File: src/rtl/md_pkg.sv
// rtl/md_pkg.sv - shared constants, opcodes and state encoding for the mul/div sequencer
package md_pkg;

    localparam int WIDTH = 32;
    localparam int ITER  = 32;
    localparam int CNT_W = $clog2(ITER);

    localparam logic [3:0] ALU_MUL = 4'b1000;
    localparam logic [3:0] ALU_DIV = 4'b1100;

    typedef enum logic [1:0] {
        ST_IDLE = 2'd0,
        ST_MUL  = 2'd1,
        ST_DIV  = 2'd2,
        ST_DONE = 2'd3
    } md_state_t;

endpackage

File: src/rtl/md_step.sv
// rtl/md_step.sv - one combinational shift-add (MUL) or restoring-division (DIV) iteration
module md_step
    import md_pkg::*;
(
    input  logic [WIDTH-1:0] acc,
    input  logic [WIDTH-1:0] opr,
    input  logic [WIDTH-1:0] opd,
    input  logic             div_mode,
    output logic [WIDTH-1:0] acc_next,
    output logic [WIDTH-1:0] opr_next,
    output logic             q_bit
);

    logic [WIDTH:0] sum;
    logic [WIDTH:0] shifted;
    logic [WIDTH:0] diff;

    // MUL: {acc,opr} is the product register, multiplier consumed LSB first.
    // DIV: acc is the partial remainder, opr shifts the dividend out MSB first.
    always_comb begin
        sum      = {1'b0, acc} + (opr[0] ? {1'b0, opd} : '0);
        shifted  = {acc, opr[WIDTH-1]};
        diff     = shifted - {1'b0, opd};
        q_bit    = 1'b0;
        acc_next = sum[WIDTH:1];
        opr_next = {sum[0], opr[WIDTH-1:1]};
        if (div_mode) begin
            q_bit    = ~diff[WIDTH];
            acc_next = diff[WIDTH] ? shifted[WIDTH-1:0] : diff[WIDTH-1:0];
            opr_next = {opr[WIDTH-2:0], 1'b0};
        end
    end

endmodule

File: src/rtl/md_sequencer.sv
// rtl/md_sequencer.sv - iterative 32-bit unsigned multiply/divide sequencer with flush and stall
module md_sequencer
    import md_pkg::*;
(
    input  logic             clock,
    input  logic             reset_0,
    input  logic             start,
    input  logic [3:0]       op,
    input  logic [WIDTH-1:0] a,
    input  logic [WIDTH-1:0] b,
    input  logic             flush,
    output logic             stall,
    output logic             busy,
    output logic             done,
    output logic [WIDTH-1:0] hi,
    output logic [WIDTH-1:0] lo,
    output logic             dz
);

    md_state_t        state;
    logic [CNT_W-1:0] cnt;
    logic [WIDTH-1:0] acc;
    logic [WIDTH-1:0] opr;
    logic [WIDTH-1:0] opd;

    logic [WIDTH-1:0] step_acc;
    logic [WIDTH-1:0] step_opr;
    logic             step_q;
    logic [WIDTH-1:0] opr_iter;
    logic             op_valid;
    logic             can_accept;

    assign op_valid   = (op == ALU_MUL) || (op == ALU_DIV);
    assign can_accept = (state == ST_IDLE) || (state == ST_DONE);
    assign stall      = reset_0 && (busy || (start && op_valid && can_accept));
    assign opr_iter   = step_opr | {{(WIDTH-1){1'b0}}, step_q};

    md_step u_step (
        .acc      (acc),
        .opr      (opr),
        .opd      (opd),
        .div_mode (state == ST_DIV),
        .acc_next (step_acc),
        .opr_next (step_opr),
        .q_bit    (step_q)
    );

    always_ff @(posedge clock or negedge reset_0) begin
        if (!reset_0) begin
            state <= ST_IDLE;
            cnt   <= '0;
            acc   <= '0;
            opr   <= '0;
            opd   <= '0;
            hi    <= '0;
            lo    <= '0;
            dz    <= 1'b0;
            done  <= 1'b0;
            busy  <= 1'b0;
        end else begin
            done <= 1'b0;
            case (state)
                ST_IDLE, ST_DONE: begin
                    state <= ST_IDLE;
                    busy  <= 1'b0;
                    if (start && op_valid && !flush) begin
                        cnt <= CNT_W'(ITER - 1);
                        acc <= '0;
                        if (op == ALU_MUL) begin
                            state <= ST_MUL;
                            busy  <= 1'b1;
                            opr   <= b;
                            opd   <= a;
                        end else if (b == '0) begin
                            // Divide-by-zero resolves immediately without iterating
                            state <= ST_DONE;
                            done  <= 1'b1;
                            hi    <= a;
                            lo    <= '1;
                            dz    <= 1'b1;
                        end else begin
                            state <= ST_DIV;
                            busy  <= 1'b1;
                            opr   <= a;
                            opd   <= b;
                        end
                    end
                end
                ST_MUL, ST_DIV: begin
                    if (flush) begin
                        state <= ST_IDLE;
                        busy  <= 1'b0;
                    end else begin
                        acc <= step_acc;
                        opr <= opr_iter;
                        cnt <= cnt - 1'b1;
                        if (cnt == '0) begin
                            state <= ST_DONE;
                            busy  <= 1'b0;
                            done  <= 1'b1;
                            hi    <= step_acc;
                            lo    <= opr_iter;
                            dz    <= 1'b0;
                        end
                    end
                end
                default: begin
                    state <= ST_IDLE;
                    busy  <= 1'b0;
                end
            endcase
        end
    end

endmodule

File: config.mk
export PLATFORM = asap7
export DESIGN_NAME = md_sequencer
export DESIGN_NICKNAME = d
export VERILOG_FILES = /design/src/rtl/md_pkg.sv /design/src/rtl/md_step.sv /design/src/rtl/md_sequencer.sv
export SDC_FILE = /design/constraint.sdc
export NUM_CORES = 1
export LEC_CHECK = 0
export ABC_AREA = 1
export BUFFER_PORTS_ARGS = -buffer_cell BUFx2_ASAP7_75t_R
export CAP_MARGIN = 0
export CORE_ASPECT_RATIO = 0.8
export CORE_MARGIN = 0.75
export CORE_UTILIZATION = 56
export CORNER = WC
export CTS_CLUSTER_SIZE = 20
export DETAILED_ROUTE_END_ITERATION = 10
export PLACE_DENSITY_LB_ADDON = 0.1
export RECOVER_POWER = 100
export SYNTH_ARGS = -nofsm -noshare
export SYNTH_HDL_FRONTEND = slang
export SYNTH_SLANG_ARGS = --single-unit
export TNS_END_PERCENT = 10
File: constraint.sdc
# times in ps, capacitances in fF
create_clock -name clock -period 679 [get_ports clock]
set_input_delay 33.95 -clock clock [delete_from_list [all_inputs] [get_ports clock]]
set_output_delay 33.95 -clock clock [all_outputs]
set_load 10 [all_outputs]
==> results.md, run 1 <==
- Status: finished, violations left
- Violated checks: slew limit
- Most frequent cells in the layout: 313 x BUFx2, 281 x NOR2x1, 271 x INVx1
- Routed wire length: 6688 microns
- Drt initial violations: 331
- # port buffers: 139
- Routed Antenna Nets: 0
- I/O pin count: 140
- Leak pwr: 2972 nW
- Worst hold slack: 4.913 ps
- Peak VDD IR: 0.002808 V
- Critical path class: reg2reg
- Compound-Gate Fraction of Synth Area: 31.06%
- Final period utilization: 98.56%
- CP arrival: 750 ps
- Die width: 24.74 microns
- Initial Util: 56.74%
- Maximum clock rate: 1494 MHz
- Routed len/inst: 2.555 microns
- Xor/xnor cell area share of the yosys netlist: 6.112%
- Area share of the largest cell type after synthesis: 26.64%
- Startpoint Class: register
- Seq/Total Area, Yosys: 26.64%
- CTS tree: built
- Post-Place Cell Area: 262.2 sq um
- Tot Pwr: 1.513 mW
- Hold WC Path Type: in2reg
- DP Worst Slack: 6.703 ps
- Final critical-path setup slack: 9.807 ps
- Adder-Cell Fraction of Synth Area: 0.2230%
- Commonest non-fill, non-tap cell in the layout: BUFx2
- Synth warn: 1
- Final hold violation count: 0
- Synth area leader: DFFASRHQNx1
- Post-synth cell types: 40
- Fill cells: 2,404
- Number of cell rows: 68
- Hpwl dp: 5185 microns
- Worst slew pin tran: 488.7 ps
- Largest net degree at the start of global routing: 96
- Slew headroom: -52.73%
- Async SR Flop Fraction: 100.0%
- Final instance area: 276.5 sq um
- Cell Area, Synth: 241.9 sq um
- Vias: 20,138
- Final core occ: 64.86%
- # diodes: 0
- Fraction of layout cells with a size suffix above 1: 26.07%
- Largest family of logic cells by synthesized area: compound AO/OA/AOI/OAI gates
- Die height: 20.09 microns
- CTS Buffer Depth: 2
- Clk_skew: 11.20 ps
- Full die area: 496.9 sq um
- Vias in the first global route: 18,011
- Root Driver: BUFx8
- Crit path required time: 760 ps
- CTS Sinks: 170
- Slew Limit Fails: 173
- Initial DRT Pass Iterations: 5
- First-pass GRT wire length: 9959 microns
- Clock latency on the worst-skew pair: 117 ps
- Simple-gate area share of the yosys netlist: 26.82%
- Power density over cell area: 5471 mW/mm^2
- Minimum clock period: 669.2 ps
- Core area: 426.3 sq um
- Average size of a mapped cell: 0.1173 sq um
- Synthesized instance count: 2,063
- Ys flop type: DFFASRHQNx1
- Gr ovfl total: 0
- Crit end category: register
- Crit Path Max Fanout: 16
- Largest cells by area after synthesis: DFFASRHQNx1 27%, NOR2x1 10%, OAI21x1 10%
- Final setup vio count: 0
- Post-route DRC: 0
- Unrepaired setup endpoints after global routing: yes
- Global Route Usage Sum: 16.07%
- #FFs+latches synth: 170
- Clock Pin Slew Worst Setup and Hold Paths: 21 ps
- Growth of design area from synthesis to finish: 14.30%
- Vias per cell: 7.692
- Routability-driven placement congestion ratio: 0.6335
- # nets final: 2,543
- Max-Cap Viols: 0
- Total CTS buffers: 17
- H-tree depth: 4
through the flow:
step	instances	setup TNS, ps
floorplan	2232	0
global placement	2501	0
detailed placement	2501	0
CTS	2612	0
global route	2618	-38.24
finish	2618	0
state kept, by name, summed over array words and instances (netlist names):
signal and count:
dz 1, busy 1, acc 32, hi 32, opr 32, state 2
cnt 5, done 1, lo 32, opd 32
layout make-up:
cell class / count / area, sq um / area share (%)
well taps: 136 / 3.966 / 1.434
flip-flops and latches: 170 / 64.44 / 23.31
multi-input cells: 1504 / 155.6 / 56.29
clock inverters: 13 / 2.347 / 0.8490
inverters: 278 / 12.33 / 4.461
clock buffers: 19 / 5.584 / 2.020
tie cells: 170 / 7.436 / 2.689
repair buffers: 328 / 24.76 / 8.954
cell usage after synthesis (32+ instances only):
| cell | instances |
|---|---|
| AND2x2 | 78 |
| AO21x1 | 179 |
| AO22x1 | 32 |
| AOI21x1 | 176 |
| BUFx2 | 73 |
| DFFASRHQNx1 | 170 |
| INVx1 | 274 |
| NAND2x1 | 230 |
| NOR2x1 | 284 |
| OA21x2 | 85 |
| OAI21x1 | 210 |
| OR3x1 | 66 |
| XOR2x2 | 72 |
repair_timing:
action,CTS,global route
endpoints found under the setup margin,1,24
hold buffers,79,0
pin swaps,0,3
setup buffers,0,6
endpoints found under the hold margin,145,0
worst max-delay path: stages, from the launching register on:
cell and delay [ps]:
DFFASRHQNx1 124, INVx1 43, AND2x2 43, NOR2x1 24, BUFx2 68, INVx1 32, AO21x1 99, INVx1 100
AO21x1 51, INVx1 18, AO21x1 28
path summary, 6_finish.rpt:
check	from	to	slack, ps	cells after the start
setup / recovery	state[0]	cnt[1]	10	10
hold / removal	b[31]	opd[31]	5	3
setup reg to reg	state[0]	cnt[1]	10	10
hold reg to reg	cnt[3]	cnt[3]	97	1
max in group asynchronous	reset_0	hi[15]	442	4
min in group asynchronous	reset_0	lo[23]	88	4
metal layers:
metal / wire length (microns) / up-vias / part of all wire [%] / track usage [%]
M1: - / 7297 / - / -
M2: 2251 / 11116 / 34 / 37.27
M3: 3447 / 1569 / 52 / 34.57
M4: 870 / 156 / 13 / 4.050
M5: 119 / 0 / 1.8 / 1.916
M6: 0 / 0 / 0 / 0
M7: 0 / - / 0 / 0
cells by family after synthesis:
group           after synthesis
simple gates                717
compound gates              692
buf+inv                     388
flops                       170
xor+xnor                     92
fa+ha+maj                     3
other cells                   1
where the power goes:
group	internal, mW	switching, mW
logic	0.392	0.566
registers	0.240	0.0522
clock network	0.147	0.112
No activity file was read; power rests on OpenSTA's default activity.
==> run 2, diff against run 1 <==
GPL_TIMING_DRIVEN = 0   (was not set)
==> run 2 against run 1 <==
The flow finishes with violations (slew limit, setup timing). Clock-buffer cell count rose by 2. Fmax down 1.7%. First-iteration DRC count increased by 30%. Flip-flop and latch count unchanged. Critical path depth increased by 5. Critical path type unchanged.
==> results.md, run 2 (same netlist as run 1, synthesis figures left out) <==
- Status: finished, violations left
- Violated checks: slew limit, setup timing
- Crit path largest cell delay: 104 ps (-20 ps)
- Worst path slowest cell: DFFASRHQNx1
- Largest net degree at the start of global routing: 70 (-27%)
- Crit path required time: 757 ps (-3 ps)
- Clock Pin Slew Worst Setup and Hold Paths: 22 ps (about the same)
- Inst Count DP: 2,508 (+0.28%)
- Path depth of the worst reg2reg path: 15 (+5)
- WL M3: 3250 microns (-5.7%)
- Critical path class: reg2reg
- DP Worst Slack: -115.1 ps (-121.8 ps)
- WHS Endpoint: hi[0]
- DR WL M4: 1116 microns (+28%)
- Critical R2R Capture: acc[31]
- Crit Path Max Fanout: 10 (-6)
- Most frequent cells in the layout: 321 x BUFx2, 275 x NOR2x1, 269 x INVx1
- First-pass GRT wire length: 10,210 microns (+2.6%)
- Clk_skew: 13.10 ps (+1.897 ps)
- Crit end category: register
- Routed Antenna Nets: 0 (unchanged)
- I/O pin count: 140 (unchanged)
- Global Route Usage Sum: 16.76% (+0.69 points)
- CTS Sinks: 170 (unchanged)
- Vias in the first global route: 18,138 (+0.71%)
- Peak VDD IR: 0.002973 V (+5.9%)
- Tot Pwr: 1.552 mW (+2.6%)
- Grt M2 use: 41.08% (+3.8 points)
- Post-Place Cell Area: 264.3 sq um (+0.78%)
- R2r setup slk: -2 ps (-12 ps)
- Buffers and inverters on the worst path: 3 (-2)
- Hold_sp: a[0]
- Commonest non-fill, non-tap cell in the layout: BUFx2
- Gr busiest metal: M2
- Slew headroom: -56.76% (-4.0 points)
- Core area: 426.3 sq um (unchanged)
- Gr ovfl total: 0 (unchanged)
- Minimum clock period: 680.9 ps (+11.69 ps)
- # diodes: 0 (unchanged)
- Unrepaired setup endpoints after global routing: yes
- Final critical-path setup slack: -1.880 ps (-11.69 ps)
- # nets final: 2,584 (+1.6%)
- M2 WL: 2428 microns (+7.9%)
- CP arrival: 759 ps (+8 ps)
- Full die area: 496.9 sq um (unchanged)
- Worst hold slack: 5.133 ps (+0.2198 ps)
- Clock latency on the worst-skew pair: 119 ps (+2 ps)
- Startpoint Class: register
- Root Driver: BUFx8
- Cell family with most CP delay: simple AND/OR/NAND/NOR gates
- Routability-driven placement congestion ratio: 0.6584 (+3.9%)
- Worst slew pin tran: 501.6 ps (+12.88 ps)
- Final setup vio count: 5 (+5)
- Final hold violation count: 0 (unchanged)
- Power density over cell area: 5505 mW/mm^2 (+0.62%)
- Hold Crit Depth: 5 (+2)
- Max-Cap Viols: 0 (unchanged)
- Hold WC Path Type: in2reg
- Initial DRT Pass Iterations: 4 (-1)
- H-tree depth: 4 (unchanged)
- Initial Util: 56.74% (unchanged)
- CP cell instances: BUFx6f, BUFx4f, BUFx12f, NOR2x1, XOR2x2, NOR2x1, AND2x2, NAND2x1, NOR2x1, OAI21x1, NAND2x1, NAND2x1, AOI21x1, OAI21x1, OAI21x1
- Final instance area: 281.8 sq um (+1.9%)
- Fraction of layout cells with a size suffix above 1: 27.68% (+1.6 points)
- M3 usage: 32.68% (-1.9 points)
- RR Startpoint: opr[0]
- Hpwl dp: 5689 microns (+9.7%)
- Drt initial violations: 431 (+30%)
- Vias per cell: 7.677 (-0.20%)
- Final period utilization: 100.3% (+1.7 points)
- Post-route DRC: 0 (unchanged)
- Growth of design area from synthesis to finish: 16.51%
- Routed len/inst: 2.610 microns (+2.2%)
- Maximum clock rate: 1469 MHz (-1.7%)
- Slew Limit Fails: 67 (-61%)
- CTS Buffer Depth: 2 (unchanged)
- Total CTS buffers: 17 (unchanged)
- CTS tree: built
- Die height: 20.09 microns (unchanged)
- Global Route M4 Usage: 5.597% (+1.5 points)
- Non-Filler Instances: 2,658 (+1.5%)
- Leak pwr: 3128 nW (+5.2%)
- Number of cell rows: 68 (unchanged)
- Vias: 20,405 (+1.3%)
- Routed wire length: 6937 microns (+3.7%)
- Die width: 24.74 microns (unchanged)
- # port buffers: 138 (-0.72%)
run 2: cell types whose count changed in the layout (fill, tap and decap cells not counted), sizes merged:
cell and delta:
BUF +43, CKINVDC -3
run 2: report_power, final:
part / internal (mW) / switching (mW) / leakage (nW)
registers: 0.240 / 0.0458 / 384
clock network: 0.154 / 0.107 / 147
logic: 0.416 / 0.585 / 2600
run 2: how the worst max path moves through the flow:
stage                 start       to  slack, ps  depth (start not counted)
finish               opr[0]  acc[31]         -2                         15
global placement    reset_0    stall       -154                          3
floorplan            opr[0]   hi[25]         11                         18
CTS                  opr[0]   hi[29]         -4                         19
global route        opr[31]   hi[25]        -21                         17
detailed placement   opr[0]   hi[25]       -115                         18
run 2: worst reg2reg max path: stages (launching register included):
cell and delay, ps:
DFFASRHQNx1 104, BUFx6f 41, BUFx4f 42, BUFx12f 41, NOR2x1 36, XOR2x2 57
NOR2x1 36, AND2x2 50, NAND2x1 22, NOR2x1 27, OAI21x1 35, NAND2x1 39
NAND2x1 21, AOI21x1 25, OAI21x1 38, OAI21x1 26
run 2: repair_timing:
| item | 4_1_cts | 5_1_grt |
|---|---|---|
| setup buffers | 24 | 11 |
| gates cloned | 0 | 1 |
| pin swaps | 19 | 33 |
| endpoints found under the setup margin | 64 | 64 |
| hold endpoints to repair | 174 | 0 |
| hold buffers | 83 | 0 |
run 2: routing by layer:
| metal | vias up | share of wire (%) |
|---|---|---|
| M1 | 7378 | - |
| M2 | 11100 | 35 |
| M3 | 1764 | 47 |
| M4 | 163 | 16 |
| M5 | 0 | 2.0 |
| M6 | 0 | 0 |
| M7 | - | 0 |
run 2: cell type report:
| class | count | area, sq um |
|---|---|---|
| Clock buffer | 21 | 5.992 |
| Timing Repair Buffer | 259 | 19.55 |
| Tie cell | 170 | 7.436 |
| Buffer | 110 | 10.50 |
| Fill cell | 2395 | 144.5 |
| Sequential cell | 170 | 64.44 |
| Multi-Input combinational cell | 1504 | 156.2 |
| Clock inverter | 10 | 1.414 |
| Tap cell | 136 | 3.966 |
| Inverter | 278 | 12.33 |
run 2: through the flow:
stage          TNS [ps]  util (%)
6_report         -5.508     66.11
5_1_grt          -373.9     66.11
4_1_cts          -4.281     65.83
3_5_place_dp      -4694     61.99
3_3_place_gp      -4506     61.76
2_1_floorplan         0         -
==> run 3, diff against run 2 <==
CORE_MARGIN = not set   (was 0.75)
SETUP_SLACK_MARGIN = 2.0   (was not set)
==> run 3 against run 2 <==
The run ends with slew limit unresolved. Combinational power hardly changed. Fmax is 0.43% higher. Sequential power about the same. Wire length down 0.59%. Clock skew is essentially flat. Global-route usage fell by 0.90 points. Largest cell class unchanged. Largest power group unchanged.
==> results.md, run 3 (same netlist as run 1, synthesis figures left out) <==
- Largest net degree at the start of global routing: 69 (-1.4%)
- Total CTS buffers: 17 (unchanged)
- CTS tree: built
- Final period utilization: 99.85% (-0.43 points)
- Clock Pin Slew Worst Setup and Hold Paths: 21 ps (about the same)
- Worst slew pin tran: 513.3 ps (+11.65 ps)
- Final setup vio count: 0 (-5)
- Drt initial violations: 387 (-10%)
- Minimum clock period: 678.0 ps (-2.924 ps)
- Startpoint Class: register
- Global Route Usage Sum: 15.86% (-0.90 points)
- Crit Path Max Fanout: 6 (-4)
- Power density over cell area: 5474 mW/mm^2 (-0.57%)
- Tot Pwr: 1.528 mW (-1.5%)
- Final hold violation count: 0 (unchanged)
- I/O pin count: 140 (unchanged)
- Die width: 25.24 microns (+2.0%)
- Fraction of layout cells with a size suffix above 1: 26.91% (-0.77 points)
- Leak pwr: 3074 nW (-1.7%)
- Crit path required time: 756 ps (about the same)
- Setup crit start: opr[31]
- Critical path class: reg2reg
- Cell family with most CP delay: compound AO/OA/AOI/OAI gates
- Root Driver: BUFx8
- Routability-driven placement congestion ratio: 0.6380 (-3.1%)
- Unrepaired setup endpoints after global routing: yes
- Non-Filler Instances: 2,648 (-0.38%)
- # diodes: 0 (unchanged)
- CTS Buffer Depth: 2 (unchanged)
- Critical path depth in cells: 18 (+3)
- Peak VDD IR: 0.002250 V (-24%)
- Core area: 425.3 sq um (-0.23%)
- Crit-path most repeated cell: OAI21x1
- Vias per cell: 7.667 (-0.12%)
- Full die area: 519.6 sq um (+4.6%)
- RR Startpoint: opr[31]
- Inst Count DP: 2,508 (unchanged)
- Commonest non-fill, non-tap cell in the layout: BUFx2
- Final critical-path setup slack: 1.044 ps (+2.924 ps)
- CTS Sinks: 170 (unchanged)
- Clock latency on the worst-skew pair: 120 ps (about the same)
- Gr ovfl total: 0 (unchanged)
- Routed wire length: 6896 microns (-0.59%)
- Routed Antenna Nets: 0 (unchanged)
- Growth of design area from synthesis to finish: 15.41%
- Maximum clock rate: 1475 MHz (+0.43%)
- H-tree depth: 4 (unchanged)
- Die height: 20.59 microns (+2.5%)
- Initial DRT Pass Iterations: 4 (unchanged)
- DP Worst Slack: -104.1 ps (+11.06 ps)
- Vias in the first global route: 18,138 (unchanged)
- Vias: 20,303 (-0.50%)
- Buffers and inverters on the worst path: 5 (+2)
- Hpwl dp: 5703 microns (+0.25%)
- Routed len/inst: 2.604 microns (-0.22%)
- Worst path slowest cell: DFFASRHQNx1
- Number of cell rows: 68 (unchanged)
- CP arrival: 755 ps (-4 ps)
- Most frequent cells in the layout: 318 x BUFx2, 282 x NOR2x1, 271 x INVx1
- R2r setup slk: 1 ps (+3 ps)
- Violated checks: slew limit
- First-pass GRT wire length: 10,230 microns (+0.18%)
- Slew Limit Fails: 138 (+110%)
- Crit end category: register
- Path depth of the worst reg2reg path: 18 (+3)
- Status: finished, violations left
- Post-route DRC: 0 (unchanged)
- Hold WC Path Type: in2reg
- Initial Util: 56.87% (+0.13 points)
- Max-Cap Viols: 0 (unchanged)
- # port buffers: 138 (unchanged)
- Crit path largest cell delay: 103 ps (about the same)
- Critical R2R Capture: acc[1]
- Slew headroom: -60.40% (-3.6 points)
- # nets final: 2,574 (-0.39%)
- Worst Setup EP: acc[1]
- Clk_skew: 13.14 ps (+0.04480 ps)
- CP cell instances: INVx2, NOR2x2, FAx1, INVx1, AOI21x1, OAI21x1, OAI21x1, NAND2x1, AOI21x1, OAI21x1, NAND2x2, BUFx12f, BUFx12f, BUFx12f, NAND2x1, AOI21x1, OAI21x1, OAI21x1
==> run 3: cell types whose count changed in the layout (fill, tap and decap cells not counted), sizes merged <==
cell / before / now
INV: 286 / 288
BUF: 390 / 379
CKINVDC: 2 / 1
==> run 3: worst min-delay path by stage <==
| stage | startpoint | endpoint | slack, ps | cells past startpoint |
|---|---|---|---|---|
| after global placement | a[2] | hi[2] | 82 | 3 |
| after global routing | b[17] | opr[17] | 3 | 5 |
| after CTS | b[31] | opd[31] | 2 | 3 |
| after floorplan | reset_0 | acc[0] | 6 | 0 |
| after detailed placement | reset_0 | lo[25] | 48 | 1 |
| final | b[17] | opr[17] | 5 | 5 |
==> run 3: area by class of cell <==
cell class,count,area (sq um)
well taps,136,3.966
multi-input cells,1504,155.6
inverters,278,12.29
clock inverters,11,1.283
flip-flops and latches,170,64.44
repair buffers,250,18.47
plain buffers,109,9.958
clock buffers,20,5.759
fillers,2420,146.2
tie cells,170,7.436
==> run 3: stage by stage <==
stage | util (%) | setup TNS (ps) | cell area (sq um) | hold slack [ps]
2_1_floorplan | - | 0 | 249.3 | 5.702
3_3_place_gp | 61.91 | -4890 | 263.3 | 82.38
3_5_place_dp | 62.14 | -4952 | 264.3 | 48.49
4_1_cts | 65.56 | 0 | 278.9 | 1.764
5_1_grt | 65.63 | -492.6 | 279.2 | 2.853
6_report | 65.63 | 0 | 279.2 | 5.442
==> run 3: what timing repair did <==
| action | CTS | global route |
|---|---|---|
| hold buffers | 78 | 1 |
| endpoints found under the hold margin | 155 | 1 |
| setup buffers | 22 | 9 |
| pin swaps | 14 | 25 |
| setup endpoints to repair | 64 | 64 |
==> run 3: per-layer routing <==
layer	GRT usage, %	share of wire (%)	vias to the layer above	routed length, microns
M7	0	0	-	0
M6	0	0	0	0
M5	2.516	2.3	2	157
M4	4.999	16	186	1077
M3	30.72	47	1683	3224
M2	39.34	35	11075	2436
M1	-	-	7357	-
==> run 3: power by group <==
group	total, mW	leakage [nW]	internal (mW)	switching, mW
Clock	0.258	143	0.149	0.109
Combinational	0.985	2550	0.409	0.573
Sequential	0.285	384	0.240	0.0442
Total	1.53	3070	0.798	0.726
==> run 3: worst min-delay path, cell delays in order <==
cell and delay [ps]:
BUFx2 23, BUFx2 31, NAND2x1 17, AO21x1 29, OAI21x1 13
